**config.mk**
```make
export PLATFORM = asap7
export DESIGN_NAME = float_accum_sequencer
export DESIGN_NICKNAME = d
export VERILOG_FILES = /design/src/rtl/float_accum_sequencer.sv
export SDC_FILE = /design/constraint.sdc
export NUM_CORES = 1
export LEC_CHECK = 0
export ABC_AREA = 1
export BUFFER_PORTS_ARGS = -buffer_cell BUFx4_ASAP7_75t_R
export CAP_MARGIN = 20
export CELL_PAD_IN_SITES_DETAIL_PLACEMENT = 1
export CELL_PAD_IN_SITES_GLOBAL_PLACEMENT = 1
export CORE_MARGIN = 1
export CORE_UTILIZATION = 44
export CORNER = WC
export DETAILED_ROUTE_END_ITERATION = 16
export GPL_TIMING_DRIVEN = 0
export PLACE_DENSITY_LB_ADDON = 0.1
export SLEW_MARGIN = 15
export SYNTH_ARGS = -nofsm -noshare
export SYNTH_HDL_FRONTEND = slang
export SYNTH_SLANG_ARGS = --single-unit
```
**constraint.sdc**
```tcl
# times in ps, capacitances in fF
create_clock -name clk_i -period 840 [get_ports clk_i]
set_input_delay 0 -clock clk_i [delete_from_list [all_inputs] [get_ports clk_i]]
set_output_delay 0 -clock clk_i [all_outputs]
set_load 2 [all_outputs]
```
**src/rtl/float_accum_sequencer.sv**
```systemverilog
// float_accum_sequencer: sums float vectors through an external adder, one add in flight at a time.
// Optional adder-response timeout enabled by defining FLOAT_ACCUM_TIMEOUT_EN.
module float_accum_sequencer #(
  parameter int MAX_WAIT = 64,
  parameter int COUNT_W = 8
) (
  input  logic               clk_i,
  input  logic               rst_i,
  input  logic [31:0]        in_value_i,
  input  logic               in_valid_i,
  input  logic               in_last_i,
  output logic               in_ready_o,
  output logic [31:0]        add_op1_o,
  output logic [31:0]        add_op2_o,
  output logic               add_input_valid_o,
  input  logic [31:0]        add_result_i,
  input  logic               add_result_valid_i,
  output logic [31:0]        sum_o,
  output logic               sum_valid_o,
  output logic [COUNT_W-1:0] count_o,
  output logic               busy_o,
  output logic               error_o
);
  typedef enum logic [1:0] {IDLE, ISSUE, WAIT, DONE} state_t;
  state_t state_q, state_d;
  logic [31:0] acc_q, acc_d, op_q, op_d, sum_q, sum_d;
  logic [COUNT_W-1:0] count_q, count_d;
  logic open_q, open_d, last_q, last_d, issued_q;
  logic accept, first, capture, timeout;
  assign accept = in_valid_i && state_q == IDLE;
  assign first = accept && !open_q;
  // the adder's valid is still left over from the previous op on the cycle right after issue
  assign capture = state_q == WAIT && !issued_q && add_result_valid_i;
  always_comb begin
    state_d = state_q;
    case (state_q)
      IDLE:    state_d = !accept ? IDLE : open_q ? ISSUE : in_last_i ? DONE : IDLE;
      ISSUE:   state_d = WAIT;
      WAIT:    state_d = capture ? (last_q ? DONE : IDLE) : timeout ? DONE : WAIT;
      default: state_d = IDLE;
    endcase
    acc_d = first ? in_value_i : capture ? add_result_i : acc_q;
    op_d = accept && open_q ? in_value_i : op_q;
    last_d = accept && open_q ? in_last_i : last_q;
    open_d = first ? 1'b1 : state_q == DONE ? 1'b0 : open_q;
    count_d = first ? COUNT_W'(1) : capture && count_q != '1 ? count_q + 1'b1 : count_q;
    sum_d = state_q == DONE ? acc_q : sum_q;
  end
  always_ff @(posedge clk_i) begin
    if (rst_i) begin
      state_q <= IDLE;
      acc_q <= '0;
      op_q <= '0;
      sum_q <= '0;
      count_q <= '0;
      open_q <= 1'b0;
      last_q <= 1'b0;
      issued_q <= 1'b0;
    end else begin
      state_q <= state_d;
      acc_q <= acc_d;
      op_q <= op_d;
      sum_q <= sum_d;
      count_q <= count_d;
      open_q <= open_d;
      last_q <= last_d;
      issued_q <= state_q == ISSUE;
    end
  end
`ifdef FLOAT_ACCUM_TIMEOUT_EN
  localparam int TW = $clog2(MAX_WAIT + 1);
  logic [TW-1:0] tmo_q;
  logic err_q;
  assign timeout = state_q == WAIT && !capture && tmo_q == TW'(MAX_WAIT - 1);
  always_ff @(posedge clk_i) begin
    tmo_q <= rst_i ? '0 : state_q == WAIT ? tmo_q + 1'b1 : '0;
    err_q <= rst_i || first ? 1'b0 : timeout ? 1'b1 : err_q;
  end
  assign error_o = err_q;
`else
  assign timeout = 1'b0 && MAX_WAIT > 0;
  assign error_o = 1'b0;
`endif
  assign in_ready_o = state_q == IDLE;
  assign add_op1_o = acc_q;
  assign add_op2_o = op_q;
  assign add_input_valid_o = state_q == ISSUE;
  assign sum_o = state_q == DONE ? acc_q : sum_q;
  assign sum_valid_o = state_q == DONE;
  assign count_o = count_q;
  assign busy_o = state_q != IDLE;
endmodule

```
==> results.md, run 1 <==
Run status
* **result of the run** complete, no violations

Timing
* **final sum of negative setup slack** 0 ps
* **fin crit share** 0.534
* **Slew Limit Headroom** 0.531
* **Tightest Pin Transition** 150 ps
* **hold violation total from the final report** 0
* **setup clock skew after layout** 7.29 ps
* **final worst-path setup slack** 392 ps
* **maximum clock rate** 2230 MHz
* **final number of max-transition violations** 0
* **endpoints failing setup** 0
* **RSZ-0062 raised after global routing** false
* **final critical path time including I/O delays and setup** 448 ps

Worst hold path
* **path class of the lowest-slack min-delay path** in -> reg
* **worst hold stages** 5

Worst setup path
* **type of origin of the critical path** register
* **class of the most critical setup path** reg -> out
* **maximum fanout along the worst path** 10
* **Worst Reg-to-Reg Cells** 7
* **critical path arrival** 448 ps
* **endpoint required time on the critical path** 840 ps
* **capturing element type of the critical path** output pin

Die
* **Initial Utilization** 0.447
* **horizontal die dimension** 15.1 um
* **die height** 15.1 um
* **Die Area** 228 um^2
* **area of the core** 169 um^2
* **Placement Rows** 48
* **number of primary I/O pins** 178

Yosys
* **area share of and/or/nand/nor cells after synthesis** 0.164
* **post-synthesis compound-gate area fraction** 0.314
* **xor and xnor fraction of the mapped netlist area** 0.00425
* **Yosys cell types** 27
* **sequential element share of the synthesized area** 0.422
* **synthesized-area fraction occupied by adder cells** 0
* **number of nets produced by synthesis** 647
* **Syn Inst Count** 578
* **combinational family with the most area after synthesis** compound AO/OA/AOI/OAI gates
* **Yosys warning count** 1
* **number of flip-flops and latches in the synthesized netlist** 109
* **synthesized area per cell** 0.130 um^2
* **netlist area before placement** 75.4 um^2

CTS
* **clock slew at reported path FFs** 45 ps
* **post-cts repair resize count** 0
* **TritonCTS Buffers** 9
* **CTS root buffer** BUFx4
* **Post-CTS Repair Setup Buffers** 0
* **maximum buffer depth of the clock tree** 2
* **TritonCTS clock tree** built
* **CTS sink count** 109
* **number of levels the H-tree was split into** 3
* **Worst-Skew Late Latency** 98 ps
* **hold buffer count at cts** 173

Finish
* **total area of multi-input combinational cells** 36.4 um^2
* **Synth-to-Final Area Change** 50.6%
* **final standard cell utilization of the core** 0.673
* **post-route cell area** 114 um^2
* **number of nets in the layout** 1,054
* **sequential standard cell area** 31.8 um^2
* **diode count** 0
* **fraction of final layout cells sized beyond drive strength 1** 0.520
* **count of non-filler cells in the finished layout** 1,084
* **number of filler instances in the final layout** 1,369

Global routing
* **aggregate global routing overflow** 0
* **maximum number of pins on one net before global-route repair** 16
* **vias in the first global route** 6,810
* **routing usage on M3** 0.273
* **first-pass GRT wire length** 3.48 mm
* **M4 track utilization from global routing** 0.0440
* **layer carrying the most global-route usage** M3
* **M2 usage in global routing** 0.230
* **Tot GR Track Use** 0.121

Power and ir drop
* **PD cells** 2780 mW/mm^2
* **VDD IR max** 0.000894 V
* **leakage component of the power** 1.68 uW

Route
* **total routed wirelength** 2.37 mm
* **average wire per cell in the routed design** 2.19 um
* **number of detailed-route iterations in the first pass** 3
* **Vias** 6,745
* **vias per cell** 6.22
* **Detailed Route Iter0 Violations** 103
* **remaining design rule violation count** 0
* **number of nets still failing antenna checks after routing** 0

Place
* **Area after DPL** 96.1 um^2
* **post-detailed-placement half-perimeter wirelength** 1.45 mm
* **placer congestion estimate** 0.555
* **count of port buffers added during placement** 175
* **worst-case setup slack after placement** 452 ps
* **Placed Cells** 849

Job
* **max_cap viols** 0

[final cells by class]
type,count,share of cell area
multi-input cells,348,0.320
repair buffers,396,0.299
flip-flops and latches,109,0.280
inverters,81,0.0322
plain buffers,39,0.0311
well taps,96,0.0246
clock buffers,13,0.0118
clock inverters,1,0.000642
tie cells,1,0.000385
[stage by stage]
step	total power (uW)	hold WS (ps)
after detailed placement	238	31.8
final	315	7.40
after CTS	308	-56.8
after floorplan	204	9.95
after global placement	236	30.6
after global routing	325	0.774
[cell usage after synthesis, drive strengths merged]
cell / n / area [um^2]
AND4: 1 / 0.102
OAI21: 100 / 11.7
XOR2: 2 / 0.321
INV: 81 / 3.66
AO22: 1 / 0.131
NOR2: 46 / 4.08
NAND3: 2 / 0.321
AND3: 3 / 0.379
BUF: 39 / 3.53
AOI21: 70 / 8.16
AO21: 34 / 3.11
NAND2: 46 / 4.20
AND2: 37 / 3.30
DFFHQN: 109 / 31.8
OA21: 6 / 0.612
TIELO: 1 / 0.0437
[final timing paths]
kind	start	end	slack [ps]
min	in_value_i[15]	add_op1_o[15]	7
max reg2reg	state_q[0]	add_op1_o[24]	399
max	state_q[1]	sum_o[21]	392
min reg2reg	add_op2_o[31]	add_op2_o[31]	77
[layout by cell type, fill, tap and decap left out, types with 2 or more instances in the layout]
cell type | Yosys | routed
NOR2x1 | 45 | 45
AO21x1 | 25 | 25
BUFx4 | 0 | 184
XOR2x2 | 2 | 2
BUFx2 | 18 | 240
AND2x2 | 36 | 36
AND3x1 | 2 | 2
OA21x2 | 6 | 6
AO21x2 | 9 | 9
OAI21x1 | 100 | 100
BUFx6f | 5 | 5
NAND3x1 | 2 | 2
INVx2 | 5 | 5
AOI21x1 | 70 | 70
BUFx3 | 13 | 13
DFFHQNx1 | 109 | 109
INVx1 | 75 | 75
NAND2x1 | 43 | 43
BUFx4f | 2 | 5
NAND2x2 | 3 | 3
[critical path: stages (launching register included)]
cell and delay, ps:
DFFHQNx1 82, BUFx3 42, NOR2x1 33, BUFx6f 46, BUFx6f 40, NOR2x1 20
AO21x2 43, BUFx4 43
[kinds of logic after synthesis]
kind of cell	after synthesis
xor+xnor	2
other cells	1
flops	109
compound gates	211
buf+inv	120
simple gates	135
[power by group]
group          internal (uW)  leakage, uW  switching (uW)  total [uW]
clock                   21.6       0.0225            37.5        59.1
combinational           55.2         1.37            57.7         114
sequential               136        0.286            5.17         142
[state kept, by name (all words and copies together) (netlist names)]
name       count
add_op1_o     32
add_op2_o     32
sum_q         32
count_o        8
state_q        2
issued_q       1
last_q         1
open_q         1
[routing by layer]
metal / wire, um / share of wire / vias to the layer above
M3: 1300 / 0.55 / 368
M6: 0 / 0 / 0
M5: 84 / 0.035 / 0
M4: 201 / 0.085 / 105
M7: 0 / 0 / -
M1: - / - / 2646
M2: 787 / 0.33 / 3626
Note: power is estimated with default switching activity, not from simulation.
==> inputs of run 2 (changes only) <==
- CORE_UTILIZATION: 44 -> 37
- clock period: 840 -> 398 ps (I/O delays scaled with it)
==> run 2 against run 1 <==
  * Highest routed layer unchanged
  * Clock skew grew 1.4 ps
  * Die area is 16% higher
  * Sequential power is 110% higher
  * Global-route usage fell by 2.0 points
  * Wire length decreased by 6.7%
  * Critical path type unchanged
  * Clock power rose to 2.7 times the previous value
  * Cell count increased by 3.0%
  * First-iteration DRC count down 1.9%
  * Critical path depth stayed put
  * Largest power group unchanged
  * Register-to-register slack lost 400 ps
  * The flow now finishes with violations (setup timing)
==> results.md, run 2 (synthesis results as in run 1) <==
Run status
* **result of the run** finished, violations left
* **violated checks** setup timing

Power and ir drop
* **Pwr Total** 700 uW
* **Net Switching** 212 uW
* **net switching fraction of the power** 0.303
* **leakage component of the power** 1.89 uW
* **PD cells** 5820 mW/mm^2
* **internal power component** 486 uW
* **proportion of power drawn by combinational gates** 0.347
* **fraction of power consumed by sequential logic** 0.426
* **clock share of power** 0.227
* **VDD IR max** 0.00199 V

Worst setup path
* **startpoint of the most critical register-to-register path** state_q[1]
* **maximum fanout along the worst path** 8
* **Critical Path Max Stage Delay** 92 ps
* **Worst Reg-to-Reg Cells** 9
* **Critical Path, Cell by Cell** BUFx3 -> NOR2x2 -> BUFx12f -> BUFx12f -> NOR2x1 -> AO21x2 -> BUFx6f
* **type of origin of the critical path** register
* **cell at the slowest stage of the critical path** DFFHQNx1
* **endpoint required time on the critical path** 398 ps
* **number of buffer and inverter instances along the worst setup path** 4
* **most repeated library cell on the critical path** BUFx12f
* **origin of the worst setup path** state_q[0]
* **family of cells with the greatest summed delay on the critical path** buffers and inverters
* **r2r endpoint** add_op1_o[20]
* **capture point of the critical path** sum_o[21]
* **slack of the worst reg-to-reg path** -5 ps
* **critical path arrival** 414 ps
* **capturing element type of the critical path** output pin
* **class of the most critical setup path** reg -> out
* **stages on the worst setup path** 7

Route
* **total M3 wirelength after detailed routing** 1.12 mm
* **number of detailed-route iterations in the first pass** 4
* **Vias** 6,583
* **average wire per cell in the routed design** 1.98 um
* **total routed wirelength** 2.21 mm
* **remaining design rule violation count** 0
* **number of nets still failing antenna checks after routing** 0
* **Detailed Route Iter0 Violations** 101
* **routed wl M4** 173 um
* **vias per cell** 5.89
* **M2 WL** 826 um

Finish
* **Synth-to-Final Area Change** 59.4%
* **most common cell after layout, fill and taps aside** BUFx2
* **number of nets in the layout** 1,077
* **fraction of final layout cells sized beyond drive strength 1** 0.540
* **diode count** 0
* **number of filler instances in the final layout** 1,534
* **leading cell types in the layout, fill and taps excluded** 245 x BUFx2, 168 x BUFx4, 109 x DFFHQNx1
* **final standard cell utilization of the core** 0.603
* **count of non-filler cells in the finished layout** 1,117

Timing
* **final number of max-transition violations** 0
* **fin crit share** 1.04
* **final sum of negative setup slack** -390 ps
* **hold violation total from the final report** 0
* **endpoints failing setup** 49
* **RSZ-0062 raised after global routing** true
* **final worst-path setup slack** -15.8 ps
* **setup clock skew after layout** 8.69 ps
* **Tightest Pin Transition** 144 ps
* **Slew Limit Headroom** 0.549
* **maximum clock rate** 2420 MHz
* **final critical path time including I/O delays and setup** 414 ps

Global routing
* **Tot GR Track Use** 0.101
* **aggregate global routing overflow** 0
* **vias in the first global route** 6,838
* **maximum number of pins on one net before global-route repair** 17
* **first-pass GRT wire length** 3.39 mm

CTS
* **TritonCTS Buffers** 9
* **CTS sink count** 109
* **clock slew at reported path FFs** 49 ps
* **number of levels the H-tree was split into** 3
* **TritonCTS clock tree** built
* **Worst-Skew Late Latency** 98 ps
* **CTS root buffer** BUFx4
* **maximum buffer depth of the clock tree** 2

Die
* **number of primary I/O pins** 178
* **Initial Utilization** 0.378
* **Placement Rows** 52
* **area of the core** 199 um^2
* **horizontal die dimension** 16.3 um
* **die height** 16.3 um
* **Die Area** 265 um^2

Place
* **Placed Cells** 857
* **post-detailed-placement half-perimeter wirelength** 1.49 mm
* **count of port buffers added during placement** 175
* **placer congestion estimate** 0.559

Job
* **max_cap viols** 0

Worst hold path
* **path class of the lowest-slack min-delay path** in -> reg

[run 2: layer usage]
metal | GRT usage | vias up | share of wire
M1 | - | 2695 | -
M2 | 0.203 | 3477 | 0.37
M3 | 0.216 | 302 | 0.50
M4 | 0.0387 | 109 | 0.078
M5 | 0.0303 | 0 | 0.043
M6 | 0 | 0 | 0
M7 | 0 | - | 0
[run 2: worst register-to-register path, stage delays in order, from the launching register on]
cell and delay (ps):
DFFHQNx1 89, BUFx6f 32, BUFx6f 27, AND3x4 50, NAND2x2 34, NAND2x2 32, BUFx6f 40, BUFx12f 33
OAI21x1 16, AOI21x1 25
[run 2: worst min path at each step]
stage / from / endpoint / slack (ps) / cells past startpoint
2_1_floorplan: in_value_i[14] / add_op2_o[14] / 10 / 2
6_report: in_value_i[3] / add_op1_o[3] / 4 / 5
3_3_place_gp: rst_i / count_o[0] / 32 / 2
5_1_grt: in_value_i[3] / add_op1_o[3] / 1 / 5
4_1_cts: add_result_i[22] / add_op1_o[22] / -4 / 5
3_5_place_dp: rst_i / count_o[0] / 32 / 2
[run 2: area by class of cell]
type / count / area, um^2 / share of cell area
tie: 1 / 0.0437 / 0.000364
inverter: 81 / 3.70 / 0.0308
timing repair buffer: 419 / 38.1 / 0.317
clock inverter: 1 / 0.0729 / 0.000606
clock buffer: 15 / 2.03 / 0.0169
multi-input combinational: 349 / 36.9 / 0.307
tap: 104 / 3.03 / 0.0252
sequential: 109 / 31.8 / 0.264
buffer: 38 / 4.53 / 0.0377
[run 2: stage by stage]
stage / hold slack [ps] / worst slack [ps] / area (um^2)
after floorplan: 9.95 / 43.4 / 75.4
after global placement: 31.6 / 14.3 / 96.3
after detailed placement: 32.0 / 10.7 / 96.3
after CTS: -3.78 / -18.0 / 115
after global routing: 1.12 / -34.8 / 120
final: 4.02 / -15.8 / 120
[run 2: repair_timing]
item                                   4_1_cts  5_1_grt
hold buffers                               180       22
setup buffers                               19       19
setup endpoints to repair                   33       91
endpoints found under the hold margin       70       27
pin swaps                                    5        9
cloned                                       4        1
resized for setup                           72       27
[run 2: power groups by stage]
| stage | Sequential, uW | Clock, uW | Combinational [uW] |
|---|---|---|---|
| floorplan | 308 | 0 | 121 |
| global placement | 309 | 0 | 189 |
| detailed placement | 310 | 0 | 191 |
| CTS | 298 | 161 | 227 |
| global route | 299 | 168 | 255 |
| finish | 298 | 159 | 242 |
==> inputs of run 3 (changes only) <==
- CORE_ASPECT_RATIO: unset -> 1.25
- PLACE_DENSITY_LB_ADDON: 0.1 -> 0.05
==> run 3 against run 2 <==
  * The flow still finishes with violations (setup timing)
  * Die area grew 0.14%
  * Critical path type unchanged
  * Fmax grew 2.1%
  * Non-clock buffer count grew 10
  * Register-to-register slack gained 9 ps
==> results.md, run 3 (synthesis results as in run 1) <==
Worst setup path
* **capturing element type of the critical path** output pin
* **critical path arrival** 405 ps
* **maximum fanout along the worst path** 5
* **r2r endpoint** add_op1_o[28]
* **slack of the worst reg-to-reg path** 4 ps
* **Worst Reg-to-Reg Cells** 8
* **class of the most critical setup path** reg -> out
* **endpoint required time on the critical path** 398 ps
* **startpoint of the most critical register-to-register path** state_q[1]
* **type of origin of the critical path** register

Finish
* **total area of multi-input combinational cells** 37.6 um^2
* **count of non-filler cells in the finished layout** 1,140
* **number of nets in the layout** 1,088
* **number of filler instances in the final layout** 1,526
* **most common cell after layout, fill and taps aside** BUFx2
* **Synth-to-Final Area Change** 62.4%
* **fraction of final layout cells sized beyond drive strength 1** 0.552
* **leading cell types in the layout, fill and taps excluded** 252 x BUFx2, 158 x BUFx4, 109 x DFFHQNx1
* **diode count** 0
* **sequential standard cell area** 31.8 um^2

Route
* **total routed wirelength** 2.35 mm
* **remaining design rule violation count** 0
* **Vias** 6,760
* **Detailed Route Iter0 Violations** 99
* **average wire per cell in the routed design** 2.06 um
* **number of nets still failing antenna checks after routing** 0
* **vias per cell** 5.93
* **M2 WL** 830 um
* **routed wl M4** 156 um
* **number of detailed-route iterations in the first pass** 3
* **total M3 wirelength after detailed routing** 1.27 mm

CTS
* **CTS sink count** 109
* **TritonCTS clock tree** built
* **TritonCTS Buffers** 9
* **number of levels the H-tree was split into** 3
* **Worst-Skew Late Latency** 99 ps
* **CTS root buffer** BUFx4
* **maximum buffer depth of the clock tree** 2
* **clock slew at reported path FFs** 49 ps

Die
* **area of the core** 199 um^2
* **Placement Rows** 58
* **Die Area** 265 um^2
* **Initial Utilization** 0.379
* **number of primary I/O pins** 178
* **die height** 18.0 um
* **horizontal die dimension** 14.8 um

Worst hold path
* **worst hold stages** 5
* **HP Start** in_value_i[1]
* **worst hold path endpoint** add_op1_o[1]
* **path class of the lowest-slack min-delay path** in -> reg

Timing
* **Tightest Pin Transition** 116 ps
* **final critical path time including I/O delays and setup** 405 ps
* **RSZ-0062 raised after global routing** true
* **final number of max-transition violations** 0
* **maximum clock rate** 2470 MHz
* **Slew Limit Headroom** 0.636
* **fin crit share** 1.02
* **hold violation total from the final report** 0
* **Min Hold Slack** 3.01 ps
* **final worst-path setup slack** -7.46 ps
* **endpoints failing setup** 20
* **setup clock skew after layout** 6.80 ps

Global routing
* **vias in the first global route** 6,783
* **aggregate global routing overflow** 0
* **maximum number of pins on one net before global-route repair** 19
* **Tot GR Track Use** 0.105
* **first-pass GRT wire length** 3.47 mm

Place
* **post-detailed-placement half-perimeter wirelength** 1.52 mm
* **placer congestion estimate** 0.559
* **count of port buffers added during placement** 175
* **Placed Cells** 869

Run status
* **result of the run** finished, violations left
* **violated checks** setup timing

Job
* **max_cap viols** 0

Power and ir drop
* **VDD IR max** 0.00260 V
* **PD cells** 5900 mW/mm^2
* **leakage component of the power** 1.96 uW

-- run 3: cell types whose count changed in the layout (fill, tap and decap cells not counted), sizes merged --
cell	previous run	this run
OAI21	100	101
INV	82	84
BUF	472	480
-- run 3: metrics by stage --
stage	setup slack (ps)	area (um^2)	utilization	setup TNS (ps)	power, uW
after floorplan	43.4	75.4	-	0	430
after global placement	16.0	96.6	0.486	0	499
after detailed placement	14.1	96.6	0.486	0	501
after CTS	-18.6	117	0.588	-747	704
after global routing	-24.5	122	0.616	-749	743
final	-7.46	122	0.616	-56.5	722
-- run 3: what timing repair did --
item	in CTS	in global routing
gates cloned	4	5
hold buffers	181	21
setup buffers	14	32
setup endpoints to repair	33	71
gates resized for setup	89	31
pin swaps	2	7
hold endpoints to repair	70	30
-- run 3: how the worst max path moves through the flow --
stage,end,cells after the start,from,slack (ps)
after detailed placement,count_o[4],8,state_q[0],14
after global placement,count_o[4],8,state_q[0],16
final,sum_o[12],6,state_q[1],-7
after floorplan,count_o[4],8,state_q[0],43
after CTS,sum_o[11],7,state_q[1],-19
after global routing,sum_o[12],6,state_q[1],-24
-- run 3: final cells by class --
type / count / share of cell area
clock buffer: 13 / 0.0180
buffer: 37 / 0.0354
multi-input combinational: 350 / 0.307
tap: 116 / 0.0276
inverter: 81 / 0.0299
timing repair buffer: 430 / 0.320
sequential: 109 / 0.260
clock inverter: 3 / 0.00262
tie: 1 / 0.000357
-- run 3: routing by layer --
metal | vias to the layer above | track usage | part of all wire
M1 | 2719 | - | -
M2 | 3633 | 0.207 | 0.35
M3 | 300 | 0.233 | 0.54
M4 | 108 | 0.0309 | 0.066
M5 | 0 | 0.0343 | 0.040
M6 | 0 | 0 | 0
M7 | - | 0 | 0
-- run 3: power breakdown --
part / switching, uW / leakage (uW) / internal, uW
logic: 120 / 1.63 / 119
registers: 10.5 / 0.286 / 288
clock network: 90.8 / 0.0488 / 92.3
total: 221 / 1.96 / 499
-- run 3: critical path: stages (launching register included) --
cell and delay, ps:
DFFHQNx1 102, NOR2x2 30, BUFx6f 38, BUFx12f 33, BUFx12f 28, AO21x1 40
BUFx6f 32
